--- src/rtl/imem_program_loader.sv ---
// Instruction-memory program loader: receives a framed image over a byte stream,
// writes it into IMEM, holds the MCU in reset while loading, then releases it.
// Optional inter-byte timeout is enabled with `define IMEM_LOADER_TIMEOUT_EN.
module imem_program_loader #(
  parameter int          ADDR_WIDTH     = 8,
  parameter logic [7:0]  SYNC_BYTE      = 8'hA5,
  parameter int          TIMEOUT_CYCLES = 1024
) (
  input  logic                  Clk,
  input  logic                  Reset,
  input  logic [7:0]            i_rxData,
  input  logic                  i_rxValid,
  output logic                  o_rxReady,
  output logic                  o_imemWe,
  output logic [ADDR_WIDTH-1:0] o_imemAddr,
  output logic [7:0]            o_imemData,
  output logic                  o_mcuReset,
  output logic [ADDR_WIDTH-1:0] o_resetPC,
  output logic                  o_busy,
  output logic                  o_done,
  output logic                  o_error
);

  typedef enum logic [2:0] {
    IDLE, ADDR, LEN, DATA, CSUM, RELEASE
  } state_t;

  state_t                state_q;
  logic [ADDR_WIDTH-1:0] baseAddr_q;
  logic [ADDR_WIDTH-1:0] wrAddr_q;
  logic [8:0]            remain_q;
  logic [7:0]            sum_q;
  logic                  rxReady_q;
  logic                  imemWe_q;
  logic [ADDR_WIDTH-1:0] imemAddr_q;
  logic [7:0]            imemData_q;
  logic                  mcuReset_q;
  logic [ADDR_WIDTH-1:0] resetPC_q;
  logic                  done_q;
  logic                  error_q;

  logic       accept_d;
  logic [7:0] sum_d;

  assign accept_d = i_rxValid && rxReady_q;
  assign sum_d    = sum_q + i_rxData;

`ifdef IMEM_LOADER_TIMEOUT_EN
  localparam int TW = $clog2(TIMEOUT_CYCLES + 1);
  logic [TW-1:0] tcnt_q;
  logic          midFrame_d;

  assign midFrame_d = (state_q == ADDR) || (state_q == LEN) ||
                      (state_q == DATA) || (state_q == CSUM);
`else
  logic unusedTimeout;
  assign unusedTimeout = (TIMEOUT_CYCLES != 0);
`endif

  always_ff @(posedge Clk or negedge Reset) begin
    if (!Reset) begin
      state_q    <= IDLE;
      baseAddr_q <= '0;
      wrAddr_q   <= '0;
      remain_q   <= '0;
      sum_q      <= '0;
      rxReady_q  <= 1'b0;
      imemWe_q   <= 1'b0;
      imemAddr_q <= '0;
      imemData_q <= '0;
      mcuReset_q <= 1'b1;
      resetPC_q  <= '0;
      done_q     <= 1'b0;
      error_q    <= 1'b0;
`ifdef IMEM_LOADER_TIMEOUT_EN
      tcnt_q     <= '0;
`endif
    end else begin
      imemWe_q  <= 1'b0;
      done_q    <= 1'b0;
      rxReady_q <= 1'b1;
`ifdef IMEM_LOADER_TIMEOUT_EN
      if (midFrame_d && !accept_d) tcnt_q <= tcnt_q + 1'b1;
      else                         tcnt_q <= '0;
`endif
      case (state_q)
        IDLE: begin
          if (accept_d && i_rxData == SYNC_BYTE) begin
            state_q    <= ADDR;
            mcuReset_q <= 1'b1;
            error_q    <= 1'b0;
          end
        end
        ADDR: begin
          if (accept_d) begin
            baseAddr_q <= ADDR_WIDTH'(i_rxData);
            wrAddr_q   <= ADDR_WIDTH'(i_rxData);
            sum_q      <= i_rxData;
            state_q    <= LEN;
          end
        end
        LEN: begin
          if (accept_d) begin
            sum_q    <= sum_d;
            remain_q <= (i_rxData == 8'd0) ? 9'd256 : {1'b0, i_rxData};
            state_q  <= DATA;
          end
        end
        DATA: begin
          if (accept_d) begin
            imemWe_q   <= 1'b1;
            imemAddr_q <= wrAddr_q;
            imemData_q <= i_rxData;
            wrAddr_q   <= wrAddr_q + 1'b1;
            sum_q      <= sum_d;
            remain_q   <= remain_q - 9'd1;
            if (remain_q == 9'd1) state_q <= CSUM;
          end
        end
        CSUM: begin
          if (accept_d) begin
            // resetPC is updated before the MCU is released so it is stable at release
            if (sum_d == 8'd0) begin
              resetPC_q <= baseAddr_q;
              rxReady_q <= 1'b0;
              state_q   <= RELEASE;
            end else begin
              error_q <= 1'b1;
              state_q <= IDLE;
            end
          end
        end
        RELEASE: begin
          done_q     <= 1'b1;
          mcuReset_q <= 1'b0;
          state_q    <= IDLE;
        end
        default: state_q <= IDLE;
      endcase
`ifdef IMEM_LOADER_TIMEOUT_EN
      if (midFrame_d && !accept_d && tcnt_q == TW'(TIMEOUT_CYCLES - 1)) begin
        state_q    <= IDLE;
        error_q    <= 1'b1;
        mcuReset_q <= 1'b1;
        tcnt_q     <= '0;
      end
`endif
    end
  end

  assign o_rxReady  = rxReady_q;
  assign o_imemWe   = imemWe_q;
  assign o_imemAddr = imemAddr_q;
  assign o_imemData = imemData_q;
  assign o_mcuReset = mcuReset_q;
  assign o_resetPC  = resetPC_q;
  assign o_busy     = (state_q != IDLE);
  assign o_done     = done_q;
  assign o_error    = error_q;

endmodule

--- config.mk ---
export PLATFORM = asap7
export DESIGN_NAME = imem_program_loader
export DESIGN_NICKNAME = d
export VERILOG_FILES = /design/src/rtl/imem_program_loader.sv
export SDC_FILE = /design/constraint.sdc
export NUM_CORES = 1
export LEC_CHECK = 0
export BUFFER_PORTS_ARGS = -buffer_cell BUFx2_ASAP7_75t_R
export CORE_MARGIN = 1
export CORE_UTILIZATION = 37
export CORNER = WC
export DETAILED_ROUTE_END_ITERATION = 6
export PLACE_DENSITY = 0.59
export SKIP_CTS_REPAIR_TIMING = 1
export SLEW_MARGIN = 20
export SYNTH_ARGS = -nofsm -noshare
export SYNTH_HDL_FRONTEND = slang
export SYNTH_SLANG_ARGS = --single-unit
--- constraint.sdc ---
# times in ps, capacitances in fF
create_clock -name Clk -period 1250 [get_ports Clk]
set_input_delay 187.5 -clock Clk [delete_from_list [all_inputs] [get_ports Clk]]
set_output_delay 187.5 -clock Clk [all_outputs]
set_load 5 [all_outputs]
# After elaboration in Yosys (flattened, before gate mapping)
# Index checks and enable logic that the tools add are counted.
[word_totals]
wordCells = 81
reg_bits = 65
in_bits = 11
[op_classes]
addsub = 3
n_mux = 29
eq_ne = 15
reduce_logical = 21
[ops]
columns = ["op", "count"]
rows = [
  ["one-hot mux 8 bit (2 select lines)", 2],
  ["two-way mux 9 bit", 3],
  ["two-way mux 8 bit", 3],
  ["two-way mux 3 bit", 7],
  ["one-hot mux 9 bit (2 select lines)", 1],
  ["logical NOT 8 bit", 2],
  ["one-hot mux 3 bit (5 select lines)", 1],
  ["!= test 2 bit (second input constant)", 7],
  ["AND reduction 3 bit", 4],
  ["two-way mux 1 bit", 10],
  ["nonzero test 2 bit", 5],
  ["equality test 9 x 1 -> 1 bit (second input constant)", 1],
  ["subtractor 9 x 1 -> 9 bit (second input constant)", 1],
  ["adder 8 x 1 -> 8 bit (second input constant)", 1],
  ["adder 8 bit", 1],
  ["equality test 8 bit (second input constant)", 1],
  ["equality test 3 x 2 -> 1 bit (second input constant)", 2],
  ["equality test 3 bit (second input constant)", 2],
  ["AND reduction 2 bit", 3],
  ["AND reduction 6 bit", 1],
  ["one-hot mux 1 bit (2 select lines)", 2],
  ["AND reduction 4 bit", 1],
  ["equality test 3 x 1 -> 1 bit (second input constant)", 1],
  ["logical NOT 3 bit", 1],
  ["other kinds (4)", 5],
]

# Logic depth before layout (Yosys ltp)
# Gate-level depths: netlist (run 1).
[depth]
ltp_word = 5
mapped_depth = 11

# Worst setup path after synthesis (run 1)
# OpenSTA, ideal clock, no wires.
[synth_path]
path_type = "input -> register"
startpoint = "input i_rxData[0]"
endpoint = "register error_q, in the netlist o_error"
cell_stages = 11
setup_slack_ps = 577.8
arrival_ps = 661.7
t_required_ps = 1239.4
n_path_buf = 2
path_cell_list = "BUFx6f AND2x2 FAx1 INVx1 MAJx2 OAI21x1 XNOR2x2 AO211x2 OR2x2 OA211x2 BUFx6f"
[synth_via]
elab_chain_len = 4
[synth_lines]
columns = ["element", "line_no", "source"]
rows = [
  ["start, declared", "11", "input logic [7:0] i_rxData,"],
  ["adder 8 bit / equality test 8 bit (equally long branches)", "46, 88", ""],
  ["logical NOT 8 bit / logical AND 1 bit (equally long branches)", "123, 88", ""],
  ["!= test 2 bit (no line)", "--", ""],
  ["AND reduction 4 bit (no line) (*)", "--", ""],
  ["end signal, assigned", "74", "error_q <= 1'b0;"],
  ["end signal, assigned", "91", "error_q <= 1'b0;"],
  ["end signal, assigned", "128", "error_q <= 1'b1;"],
  ["end, declared", "40", "logic error_q;"],
]
# Every way passes the cells marked *; elsewhere a longest branch is shown, timed or not.
# A chain may end at the register's enable or synchronous reset.

# Final worst setup path (run 1)
[layout_path]
startpoint = "register state_q[1]"
endpoint = "register wrAddr_q[7]"
[layout_via]
elab_chain_len = 3
[layout_lines]
columns = ["element", "line_no", "source"]
rows = [
  ["start, declared", "28", "state_t state_q;"],
  ["start signal, assigned", "62", "state_q <= IDLE;"],
  ["start signal, assigned", "89", "state_q <= ADDR;"],
  ["start signal, assigned", "99", "state_q <= LEN;"],
  ["equality test 3 x 1 -> 1 bit / equality test 3 x 2 -> 1 bit (equally long branches)", "86", "case (state_q)"],
  ["!= test 2 bit (no line) / nonzero test 2 bit (equally long branches)", "--", ""],
  ["AND reduction 3 bit (no line)", "--", ""],
  ["end signal, assigned", "97", "wrAddr_q <= ADDR_WIDTH'(i_rxData);"],
  ["end signal, assigned", "114", "wrAddr_q <= wrAddr_q + 1'b1;"],
  ["end, declared", "30", "logic [ADDR_WIDTH-1:0] wrAddr_q;"],
]
# Several ways; a longest one is shown, not always the timed one.

==> results of run 1 <==
-- logic make-up (layout without fill, tap and decap cells) --
kind of cell	after synthesis	count (layout)
compound gates	136	136
xor+xnor	11	11
fa+ha+maj	4	4
buf+inv	99	131
flops	65	65
other cells	1	65
simple gates	123	123
-- placed cells by master, fill, tap and decap left out, types with 7 or more instances in the layout --
| cell type | instances |
|---|---|
| INVx1 | 67 |
| DFFASRHQNx1 | 65 |
| TIEHIx1 | 65 |
| AO21x1 | 46 |
| BUFx2 | 44 |
| NAND2x1 | 32 |
| OA21x2 | 29 |
| AND3x1 | 26 |
| OAI21x1 | 19 |
| OR4x1 | 15 |
| AND2x2 | 12 |
| NOR2x1 | 10 |
| BUFx4 | 9 |
| XNOR2x2 | 8 |
| AOI21x1 | 8 |
| OA211x2 | 8 |
| OR3x1 | 8 |
| AND4x1 | 7 |
-- state kept, by name, indices dropped and copies added, names as in the netlist, 3 cells and up --
signal	count
wrAddr_q	8
state_q	3
o_imemAddr	8
o_imemData	8
sum_q	8
remain_q	9
o_resetPC	8
baseAddr_q	8
-- final timing paths --
path / to / slack (ps) / depth (start not counted)
min reg2reg: baseAddr_q[3] / 84 / 1
max: wrAddr_q[7] / 576 / 9
max in group asynchronous: remain_q[1] / 945 / 2
min: baseAddr_q[3] / 84 / 1
min in group asynchronous: o_resetPC[7] / 116 / 1
max reg2reg: wrAddr_q[7] / 576 / 9
-- power by group through the flow --
| stage | combinational, uW | sequential [uW] | clock, uW |
|---|---|---|---|
| final | 153 | 98.0 | 32.1 |
| after floorplan | 140 | 92.3 | 0 |
| after CTS | 153 | 97.9 | 33.0 |
| after global routing | 161 | 99.7 | 34.6 |
| after global placement | 151 | 98.7 | 0 |
| after detailed placement | 153 | 99.1 | 0 |
-- per-stage QoR --
stage               utilization (%)  instance area (sq um)  hold slack [ps]  cells  setup WS (ps)
floorplan                         -                  62.04            79.82    503          577.8
global placement              41.97                  65.58            83.51    611          535.1
detailed placement            41.97                  65.58            84.67    611          524.8
CTS                           42.94                  67.10            84.28    627          582.4
global route                  42.94                  67.10            86.05    627          548.1
finish                        42.94                  67.10            83.58    627          575.6
-- per-layer routing --
layer / routed length, um / up-vias / share of wire (%)
M1: - / 1619 / -
M2: 489 / 2439 / 39
M3: 628 / 222 / 50
M4: 92 / 40 / 7.4
M5: 39 / 0 / 3.1
M6: 0 / 0 / 0
M7: 0 / - / 0
-- cell usage after synthesis (3+ instances only) --
master / number / area, sq um
AND2x2: 12 / 1.050
AND3x1: 26 / 2.274
AND4x1: 7 / 0.7144
AND5x1: 4 / 0.4666
AO21x1: 46 / 4.024
AO22x1: 6 / 0.7873
AO32x1: 5 / 0.5832
AOI21x1: 8 / 0.9331
BUFx2: 22 / 1.604
BUFx6f: 4 / 0.5832
DFFASRHQNx1: 65 / 24.64
INVx1: 67 / 2.931
INVx2: 3 / 0.1750
MAJx2: 3 / 0.3937
NAND2x1: 32 / 2.799
NOR2x1: 10 / 0.8748
OA211x2: 8 / 0.9331
OA21x2: 29 / 2.960
OAI21x1: 19 / 2.216
OAI22x1: 3 / 0.4374
OR2x2: 4 / 0.3499
OR3x1: 8 / 0.6998
OR4x1: 15 / 1.531
XNOR2x2: 8 / 1.283
XOR2x2: 3 / 0.4811
-- final cells by class --
class                   instances  share of cell area (%)
clock buffers                  10                   1.478
clock inverters                 6                  0.7823
inverters                      71                   4.737
multi-input cells             274                   43.24
flip-flops and latches         65                   36.72
well taps                      92                   3.998
tie cells                      65                   4.237
repair buffers                 44                   4.802
==> results, run 1 <==
- The number of core rows is 46.
- The number of design-rule violations left by the first detailed-router iteration is a little over 90.
- The fraction of the mapped netlist area in simple logic gates is 19.59%.
- The wire-length estimate of the detail-placed layout is ~900 um.
- The wire length of the first global-routing pass is approximately 2.0 mm.
- For this run, global-route usage on M2 was measured as 17.00%.
- Clock tree synthesis selected as its root buffer the cell BUFx4.
- The complex-gate fraction of the synthesized area is around 25%.
- The clock latency of the later-clocked register in the worst-skew pair is a little over 90 ps.
- At the pin with the least slew margin, the transition time is a little under 200 ps.
- The worst-case headroom to the max-slew limit is 39.72%.
- The async set-reset flop share out of synthesis is 100.0%.
- The worst setup path is captured at a register.
- The number of slew-limit violations in the final report came to 0.
- The largest family of logic cells by synthesized area is compound AO/OA/AOI/OAI gates.
- The top fanout value on the critical path is 27.
- Global routing finished with a remaining overflow of 0.
- The footprint of the multi-input gates is a little under 30 sq um.
- The width of the die is between 10 and 15 um.
- In the final layout, the share of cells above drive strength 1 is about a quarter.
- The critical path starts at state_q[1].
- STA classifies the critical path startpoint as a register.
- The total number of vias is between 4000 and 5000.
- The number of global-route vias before repair is a little under 4000.
- The final clock period utilization by the worst path is 53.95%.
- CTS built an H-tree with a depth of 3.
- The routed wirelength normalized by instance count is around 2.0 um.
- The M3 routing resource usage after global routing is between 10 and 15%.
- The maximum buffer depth of the clock tree is 2.
- The worst reg2reg path startpoint is state_q[1].
- The worst-case vdd ir drop is ~0.00074 V.
- The post-synthesis adder-cell area fraction is just over 1%.
- The fraction of synthesized cell area in xor and xnor cells is 2.978%.
- After synthesis, the mean cell area works out to 0.1349 sq um.
- The tree built by TritonCTS fans out to 65 sinks.
- In the routed design, unresolved DRC markers number 0.
- After clock tree synthesis, the clock-pin slew on the worst setup and hold paths is between 30 and 40 ps.
- The min-delay analysis places its worst path in the category reg2reg.
- The critical path goes through INVx2, AND4x1, BUFx2, NAND2x1, INVx1, NOR2x1, OR4x1, OAI21x1, AO32x1.
- The number of failing hold endpoints at the final stage came to 0.
- Counting the fill cells in the layout gives 816.
- The overall fraction of global-route tracks in use is under 10%.
- The net count reported at finish is about 540.
- The floorplan step defined a die boundary enclosing between 200 and 250 sq um.
- For this run, the register share of the synthesized area comes to between 40% and 50%.
- From synthesis to final layout, the design area changed by 13.27%.
- Counting I/O delays and the setup requirement, the final critical path takes slightly below 700 ps.
- For the final database, setup skew stands at roughly 6.6 ps.
- The final wirelength is ~1.2 mm.
- Setup violations remaining at the end of the flow were counted as 0.
- The analysis attributes to cell leakage a power of 0.5851 uW.
- Net switching is between 40 and 50% of the power.
- The count of cell types in the netlist is 41.
- For this configuration, the core starts out at a cell density of 37.91%.
- The number of buffer and inverter instances along the worst setup path is 3.
- The final antenna diode count is 0.
- The slowest cell on the critical path is DFFASRHQNx1.
- In this design, the largest share of critical-path delay is due to simple AND/OR/NAND/NOR gates.
- The footprint of the flip-flops and latches is roughly 25 sq um.
- The last weighted congestion value of the routability-driven placer is about 0.56.
- The number of I/O pins is 41.
- The sequential cell fraction of total power is about 35%.
- The post-layout total power is between 200 and 300 uW.
- The mapped cell area is just under 60 sq um.
- The remaining number of nets flagged by the antenna check after routing is 0.
- The logic gate share of total power is 54.0%.
- The global routing stage identified its most utilized layer as M2.
- The run finished with clean final reports.
- Before antenna repair, the detailed router went through 3 iterations.
- At the worst endpoint, the arrival time is about 740 ps.
- For this run, the number of Yosys warnings is 1.
- Dividing the detail-routed via count by the number of cells gives approximately 6.9.
- For this run, global-route usage on M4 was measured as under 10%.
- The port buffer count is 40.
- The clock network burns approximately 11% of the power.
- Across the run, the number of max-cap violations was 0.
- TritonCTS built the clock tree.
- The die span in y is around 15 um.
- The internal power of the cells totals ~160 uW.
- The number of storage elements in the synthesis netlist is 65.
- The number of clock buffers inserted by TritonCTS is 9.
- For the worst setup path, the data required time is about 1300 ps.
- The maximum achievable frequency is between 1000 and 1500 MHz.
- Entering global routing, the biggest net connects 38 pins.
- The floorplan step defined a core boundary enclosing roughly 160 sq um.
- The startpoint identified for the worst hold timing path is baseAddr_q[3].
- Among all flip-flop cells after synthesis, the most frequent one is DFFASRHQNx1.
- The areal power density over the cells is about 4200 mW/mm^2.
- The maximum cell stage delay along the critical path is 146 ps.
- Setup total negative slack on the finished layout was measured at 0 ps.
- The category of the most critical setup path is reg2reg.
- The switching power of the nets is 124.6 uW.
- The cell count after synthesis is 439.
- Setup repair after global routing left no endpoint under its margin.
No activity file was read; power rests on OpenSTA's default activity.
==> run 2: changes to the inputs <==
Settings changed: ABC_AREA set to 1.
Clock period 1250 ps to 630 ps, I/O delays scaled along.
==> run 2 against run 1 <==
Non-clock buffer count increased by 8. Sequential cell count unchanged. Core utilization increased by 0.28 points. Setup slack got worse by 520 ps. Clock skew decreased by 0.91 ps. Cell count increased by 5.6%. Highest routed layer unchanged.
==> results, run 2 <==
- The residual overflow from global routing came to 0 (unchanged).
- The cell count after synthesis is 458 (+4.3%).
- The final clock period utilization by the worst path is 90.87% (+37 points).
- Setup repair after global routing left no endpoint under its margin.
- The final antenna diode count came to 0 (unchanged).
- The routed wirelength normalized by instance count came to 1.882 um (-5.5%).
- The worst-case vdd ir drop is 0.001469 V (+97%).
- The async set-reset flop share out of synthesis is 100.0% (unchanged).
- The fraction of the mapped netlist area in simple logic gates is 23.15% (+3.6 points).
- The setup slack of the critical path after layout came to 57.49 ps (-518.1 ps).
- The leading cell type in the layout, fill and taps excluded is INVx1.
- The DRC violation count after routing is 0 (unchanged).
- The number of clock buffers inserted by TritonCTS is 9 (unchanged).
- The clock latency of the later-clocked register in the worst-skew pair was 92 ps (about the same).
- The placed wire-length estimate after detailed placement is 933 um (+4.1%).
- The complex-gate fraction of the synthesized area was 22.67% (-2.7 points).
- The library cell with the highest instance count after synthesis is INVx1.
- The run finished with clean final reports.
- The final critical-path required period is 572.5 ps (-101.9 ps).
- The post-route non-filler standard cell count came to 662 (+5.6%).
- Yosys attributes the largest share of cell area to DFFASRHQNx1 (40%), AO21x1 (6.2%), INVx1 (6.0%).
- The remaining number of nets flagged by the antenna check after routing came to 0 (unchanged).
- The total of warnings raised by yosys was 1 (unchanged).
- The final worst clock skew is 5.722 ps (-0.9111 ps).
- The count of cell types in the netlist came to 36 (-12%).
- After synthesis, the most frequently instantiated cells are INVx1 (84), DFFASRHQNx1 (65), AO21x1 (43).
- The core box area is 162.4 sq um (+3.9%).
- The required time of the worst setup path was 691 ps (-623 ps).
- The die span in y is 14.84 um (+1.2%).
- The share of synthesized area occupied by flip-flops and latches came to 40.42% (-1.2 points).
- The number of core rows is 47 (+2.2%).
- The core occupancy in the finished layout came to 43.22% (+0.28 points).
- The number of global-route vias before repair is 3999 (+1.5%).
- The critical path in this run is classified as reg2reg.
- The total number of vias is 4229 (-2.1%).
- The top register by number of flip-flops is remain_q.
- The number of failing hold endpoints at the final stage is 0 (unchanged).
- The capturing point of the worst reg2reg path is o_resetPC[2].
- For this design, the slowest cell found on the critical path is FAx1.
- From synthesis to final layout, the design area changed by 15.14%.
- The mapped cell area was 60.96 sq um (+2.9%).
- The tightest min-delay check is of the in2async type.
- The post-route cell area came to 70.19 sq um (+4.6%).
- The main flop type after synthesis is DFFASRHQNx1.
- The top fanout value on the critical path was 10 (-63%).
- The fraction of synthesized cell area in xor and xnor cells is 3.707% (+0.73 points).
- The final setup TNS is 0 ps (unchanged).
- The family of cells with the greatest summed delay on the critical path is simple AND/OR/NAND/NOR gates.
- The number of flip-flops in the largest register is 9 (unchanged).
- The worst-case headroom to the max-slew limit is 34.57% (-5.2 points).
- The areal power density over the cells is 8252 mW/mm^2 (+96%).
- The depth of the worst register-to-register path came to 11 (+2).
- The cell total after placement was 646 (+5.7%).
- The clock input transition at the sequential cells of the worst setup and hold paths is 32 ps (-5 ps).
- The average via count per standard cell was 6.388 (-7.3%).
- Summed over all instances, the cell type with the most area after synthesis is DFFASRHQNx1.
- The number of slew-limit violations in the final report is 0 (unchanged).
- The leakage power figure is 0.6307 uW (+7.8%).
- The kind of end point of the critical path is a register.
- The overall fraction of global-route tracks in use is 7.065% (-0.34 points).
- The number of search-and-repair iterations in the first detailed-routing pass came to 4 (+1).
- The root buffer cell is BUFx4.
- The register-to-register setup slack came to 57 ps (-518 ps).
- The maximum buffer depth of the clock tree was 2 (unchanged).
- The number of max-cap violations came to 0 (unchanged).
- The number of storage elements in the synthesis netlist is 65 (unchanged).
- The maximum number of pins on one net before global-route repair is 42 (+11%).
- The CTS tree is built.
- The final count of negative-setup-slack endpoints is 0 (unchanged).
- By area, the combinational part of the netlist is dominated by simple AND/OR/NAND/NOR gates.
- The final wirelength is 1.246 mm (-0.24%).
- The worst setup path is launched from a register.
- The maximum cell stage delay along the critical path is 114 ps (-32 ps).
- The effective utilization at floorplan was 37.53% (-0.37 points).
- The number of I/O pins was 41 (unchanged).
- The maximum achievable frequency was 1747 MHz (+18%).
- The last weighted congestion value of the routability-driven placer is 0.5758 (+2.0%).
- The area of the die was 220.1 sq um (+2.5%).
- In this run the critical register-to-register path is launched from sum_q[1].
- The number of design-rule violations left by the first detailed-router iteration is 81 (-13%).
- The clock sink total was 65 (unchanged).
- The wire length of the first global-routing pass came to 1.978 mm (-0.50%).
- The pre-CTS setup slack is 49.23 ps (-475.5 ps).
- The post-synthesis adder-cell area fraction is 0.3348% (-0.67 points).
- Leaving out fill and tap cells, the most frequent cells in the layout are INVx1 (84), DFFASRHQNx1 (65), TIEHIx1 (65).
- The critical path goes through INVx2, FAx1, INVx1, NOR3x1, NAND2x1, AOI21x1, NAND2x1, NOR2x1, NAND2x2, OAI21x1, NAND2x2.
- The net count reported at finish is 575 (+6.1%).
- The port buffer count came to 40 (unchanged).
- The width of the die was 14.84 um (+1.2%).
- The mean area per synthesized cell is 0.1331 sq um (-1.4%).
- The data arrival time of the critical path is 634 ps (-104 ps).
- The share of final-layout standard cells stronger than drive strength 1 was 24.82% (-1.3 points).
- The slew of the pin with the lowest slew margin is 209.4 ps (+16.49 ps).
- The number of buffer and inverter instances along the worst setup path was 2 (-1).
- The fraction of synthesized cell area taken by the top area cell type is 40.42% (-1.2 points).
- The depth of the CTS H-tree was 3 (unchanged).
- The total cell area at the placement stage came to 68.41 sq um (+4.3%).
run 2: cell count changes after synthesis, moves of 9 or more:
cell     delta
OR4x1      -14
NAND3x1     +9
INVx1      +17
NOR2x1     +31
AOI22x1     +9
NAND2x2    +11
AND3x1     -10
run 2: area by class of cell:
cell class	instances	area (sq um)
Fill cell	869	92.22
Multi-Input combinational cell	281	30.40
Sequential cell	65	24.64
Inverter	89	3.966
Timing Repair Buffer	52	3.820
Tie cell	65	2.843
Tap cell	94	2.741
Clock buffer	15	1.691
Clock inverter	1	0.08748
run 2: routing by layer:
layer  up-vias  track usage (%)  wire, um
M7           -                0         0
M6           0                0         0
M5           0            2.495        33
M4          40            1.710        88
M3         204            15.01       646
M2        2377            15.06       477
M1        1608                -         -
run 2: worst reg2reg max path: stages, from the launching register on:
cell         delay, ps
DFFASRHQNx1        113
INVx2               38
FAx1               114
INVx1               39
NOR3x1              32
NAND2x1             27
AOI21x1             18
NAND2x1             21
NOR2x1              23
NAND2x2             55
OAI21x1             37
NAND2x2             26
run 2: cells by family (layout without fill, tap and decap cells):
| kind of cell | count (synthesis) | count (layout) |
|---|---|---|
| AND/OR/NAND/NOR | 139 | 139 |
| AO/OA/AOI/OAI | 127 | 127 |
| buffers and inverters | 111 | 157 |
| flip-flops | 65 | 65 |
| XOR/XNOR | 14 | 14 |
| adder cells (fa/ha/maj) | 1 | 1 |
| other | 1 | 65 |
run 2: worst max path at each step:
stage                start  cells past startpoint  slack, ps           end
2_1_floorplan     sum_q[0]                     13         74  o_resetPC[0]
3_3_place_gp   i_rxData[0]                     13         54  o_resetPC[6]
3_5_place_dp   i_rxData[0]                     13         49  o_resetPC[2]
4_1_cts           sum_q[1]                     11         58  o_resetPC[2]
5_1_grt           sum_q[1]                     11         30  o_resetPC[2]
6_report          sum_q[1]                     11         57  o_resetPC[2]
run 2: report_power, final:
part	leakage [uW]	internal (uW)	switching, uW
Combinational	0.448	139	191
Clock	0.0299	37.7	34.1
Sequential	0.153	147	29.5
Total	0.631	324	255
run 2: through the flow:
| step | hold slack, ps | total power, uW |
|---|---|---|
| after floorplan | 51.66 | 465.7 |
| after global routing | 30.33 | 603.3 |
| final | 30.91 | 579.2 |
| after detailed placement | 83.09 | 509.2 |
| after CTS | 29.40 | 581.9 |
| after global placement | 82.67 | 506.3 |
==> run 3: changes to the inputs <==
Settings changed: GPL_TIMING_DRIVEN set to 0, SETUP_SLACK_MARGIN set to 15.0.
==> run 3 against run 2 <==
Clock power down 6.8%. Non-clock buffer count up 12. Sequential share of layout area down 0.84 points. Worst hold slack worse by 3.3 ps. Fmax down 2.5%. Cell count up 2.0%. Register-to-register slack worse by 15 ps. Global-route usage up 0.10 points. Critical endpoint is now o_resetPC[1].
==> results, run 3 (same netlist as run 2, synthesis figures left out) <==
- The number of I/O pins is 41 (unchanged).
- The final antenna diode count is 0 (unchanged).
- In the layout the commonest cells are INVx1 (83), DFFASRHQNx1 (65), TIEHIx1 (65).
- The effective utilization at floorplan is 37.53% (unchanged).
- The maximum cell stage delay along the critical path was 111 ps (-3 ps).
- The worst-case vdd ir drop is 0.001816 V (+24%).
- The share of final-layout standard cells stronger than drive strength 1 is 26.85% (+2.0 points).
- Leaving out fill and tap cells, the most frequent cell in the layout is INVx1.
- The number of slew-limit violations in the final report is 0 (unchanged).
- In this design, the critical path's most frequently occurring cell is NAND2x1.
- The total cell area at the placement stage came to 69.65 sq um (+1.8%).
- The number of design-rule violations left by the first detailed-router iteration is 55 (-32%).
- The area of the die came to 220.1 sq um (unchanged).
- The final count of negative-setup-slack endpoints is 0 (unchanged).
- The post-route cell area is 71.91 sq um (+2.5%).
- The register with the most flip-flops in the final layout is remain_q.
- The number of buffer and inverter instances along the worst setup path was 3 (+1).
- The final clock period utilization by the worst path is 93.19% (+2.3 points).
- The residual overflow from global routing is 0 (unchanged).
- The placed wire-length estimate after detailed placement is 956.7 um (+2.5%).
- The final critical-path required period is 587.1 ps (+14.61 ps).
- The average via count per standard cell is 6.336 (-0.81%).
- The die span in y is 14.84 um (unchanged).
- The areal power density over the cells is 8140 mW/mm^2 (-1.4%).
- The last weighted congestion value of the routability-driven placer was 0.5637 (-2.1%).
- The signal on the critical path passes through INVx2, NAND2x1, INVx1, FAx1, INVx1, NOR3x1, NAND2x1, AOI21x1, NAND2x1, NOR2x2, NAND2x2, OAI21x1, NAND2x2.
- The leakage power figure is 0.6646 uW (+5.4%).
- The final setup TNS is 0 ps (unchanged).
- The depth of the CTS H-tree is 3 (unchanged).
- The worst setup path is of the reg2reg kind.
- The net count reported at finish is 588 (+2.3%).
- The layout overhead on the synthesized area is 17.96%.
- The clock latency of the later-clocked register in the worst-skew pair is 93 ps (about the same).
- The class of the tightest hold or removal check is in2async.
- The number of global-route vias before repair is 4027 (+0.70%).
- The overall fraction of global-route tracks in use is 7.168% (+0.10 points).
- The routed wirelength normalized by instance count is 1.893 um (+0.59%).
- The startpoint identified for the worst register-to-register timing path is sum_q[0].
- The number of core rows was 47 (unchanged).
- The final worst clock skew is 6.322 ps (+0.5999 ps).
- The CTS tree is built.
- The number of flip-flops in the largest register is 9 (unchanged).
- The top fanout value on the critical path came to 5 (-5).
- The wire length of the first global-routing pass came to 2.015 mm (+1.9%).
- The final wirelength was 1.278 mm (+2.6%).
- The maximum buffer depth of the clock tree came to 2 (unchanged).
- The number of max-cap violations is 0 (unchanged).
- The number of failing hold endpoints at the final stage was 0 (unchanged).
- The family of cells with the greatest summed delay on the critical path is simple AND/OR/NAND/NOR gates.
- The maximum achievable frequency is 1703 MHz (-2.5%).
- The slowest cell on the critical path is DFFASRHQNx1.
- The tree is rooted in a BUFx4.
- The worst-case headroom to the max-slew limit was 48.45% (+14 points).
- The width of the die came to 14.84 um (unchanged).
- The slew of the pin with the lowest slew margin is 164.9 ps (-44.43 ps).
- The clock sink total came to 65 (unchanged).
- The worst setup path is launched from a register.
- The DRC violation count after routing is 0 (unchanged).
- The total number of vias is 4277 (+1.1%).
- The number of fillers in the final layout is 862 (-0.81%).
- The port buffer count is 34 (-15%).
- The number of clock buffers inserted by TritonCTS is 9 (unchanged).
- The clock input transition at the sequential cells of the worst setup and hold paths is 36 ps (+4 ps).
- The flow ran to the end, and the final reports show no timing, DRC or antenna violations.
- The remaining number of nets flagged by the antenna check after routing was 0 (unchanged).
- The maximum number of pins on one net before global-route repair is 29 (-31%).
- Setup repair after global routing left no endpoint under its margin.
- The core occupancy in the finished layout is 44.28% (+1.1 points).
- The required time of the worst setup path is 694 ps (+3 ps).
- The critical path launch point is sum_q[0].
- The core box area is 162.4 sq um (unchanged).
- The worst hold slack after final layout came to 27.63 ps (-3.285 ps).
- The number of search-and-repair iterations in the first detailed-routing pass is 3 (-1).
- The data arrival time of the critical path came to 652 ps (+18 ps).
- STA classifies the critical path endpoint as a register.
[run 3: power breakdown]
part           total, uW  switching [uW]  internal, uW
registers            178            31.3           146
logic                341             194           146
clock network       66.9            38.8          28.0
total                585             264           321
[run 3: per-layer routing]
layer,up-vias,wire length (um),GRT usage [%]
M7,-,0,0
M6,0,0,0
M5,0,36,2.477
M4,40,72,1.463
M3,198,635,14.48
M2,2403,533,16.49
M1,1636,-,-
[run 3: worst paths after layout]
check	end	slack [ps]	cells past startpoint
worst max-delay path	o_resetPC[1]	43	13
worst min-delay path	o_imemData[6]	28	2
worst max register to register	o_resetPC[1]	43	13
worst min register to register	wrAddr_q[3]	83	1
max in group asynchronous	state_q[0]	476	4
min in group Clk	remain_q[4]	31	3
[run 3: stage by stage]
stage	worst slack [ps]	std cells	power [uW]
2_1_floorplan	73.69	522	465.7
3_3_place_gp	16.30	650	511.4
3_5_place_dp	9.455	652	515.3
4_1_cts	0.5342	668	582.0
5_1_grt	13.96	675	609.4
6_report	42.88	675	585.3
[run 3: cell type report]
cell class,count,area (sq um),area share [%]
buffer,22,1.910,2.656
clock buffer,10,1.094,1.521
clock inverter,6,0.5103,0.7097
inverter,89,3.980,5.535
multi-input combinational,282,30.60,42.56
sequential,65,24.64,34.27
tap,94,2.741,3.812
tie,65,2.843,3.954
timing repair buffer,42,3.587,4.988
[run 3: worst register-to-register path, stage by stage, from the launching register on]
cell	delay [ps]
DFFASRHQNx1	111
INVx2	23
NAND2x1	18
INVx1	21
FAx1	108
INVx1	41
NOR3x1	33
NAND2x1	25
AOI21x1	17
NAND2x1	31
NOR2x2	32
NAND2x2	42
OAI21x1	30
NAND2x2	26
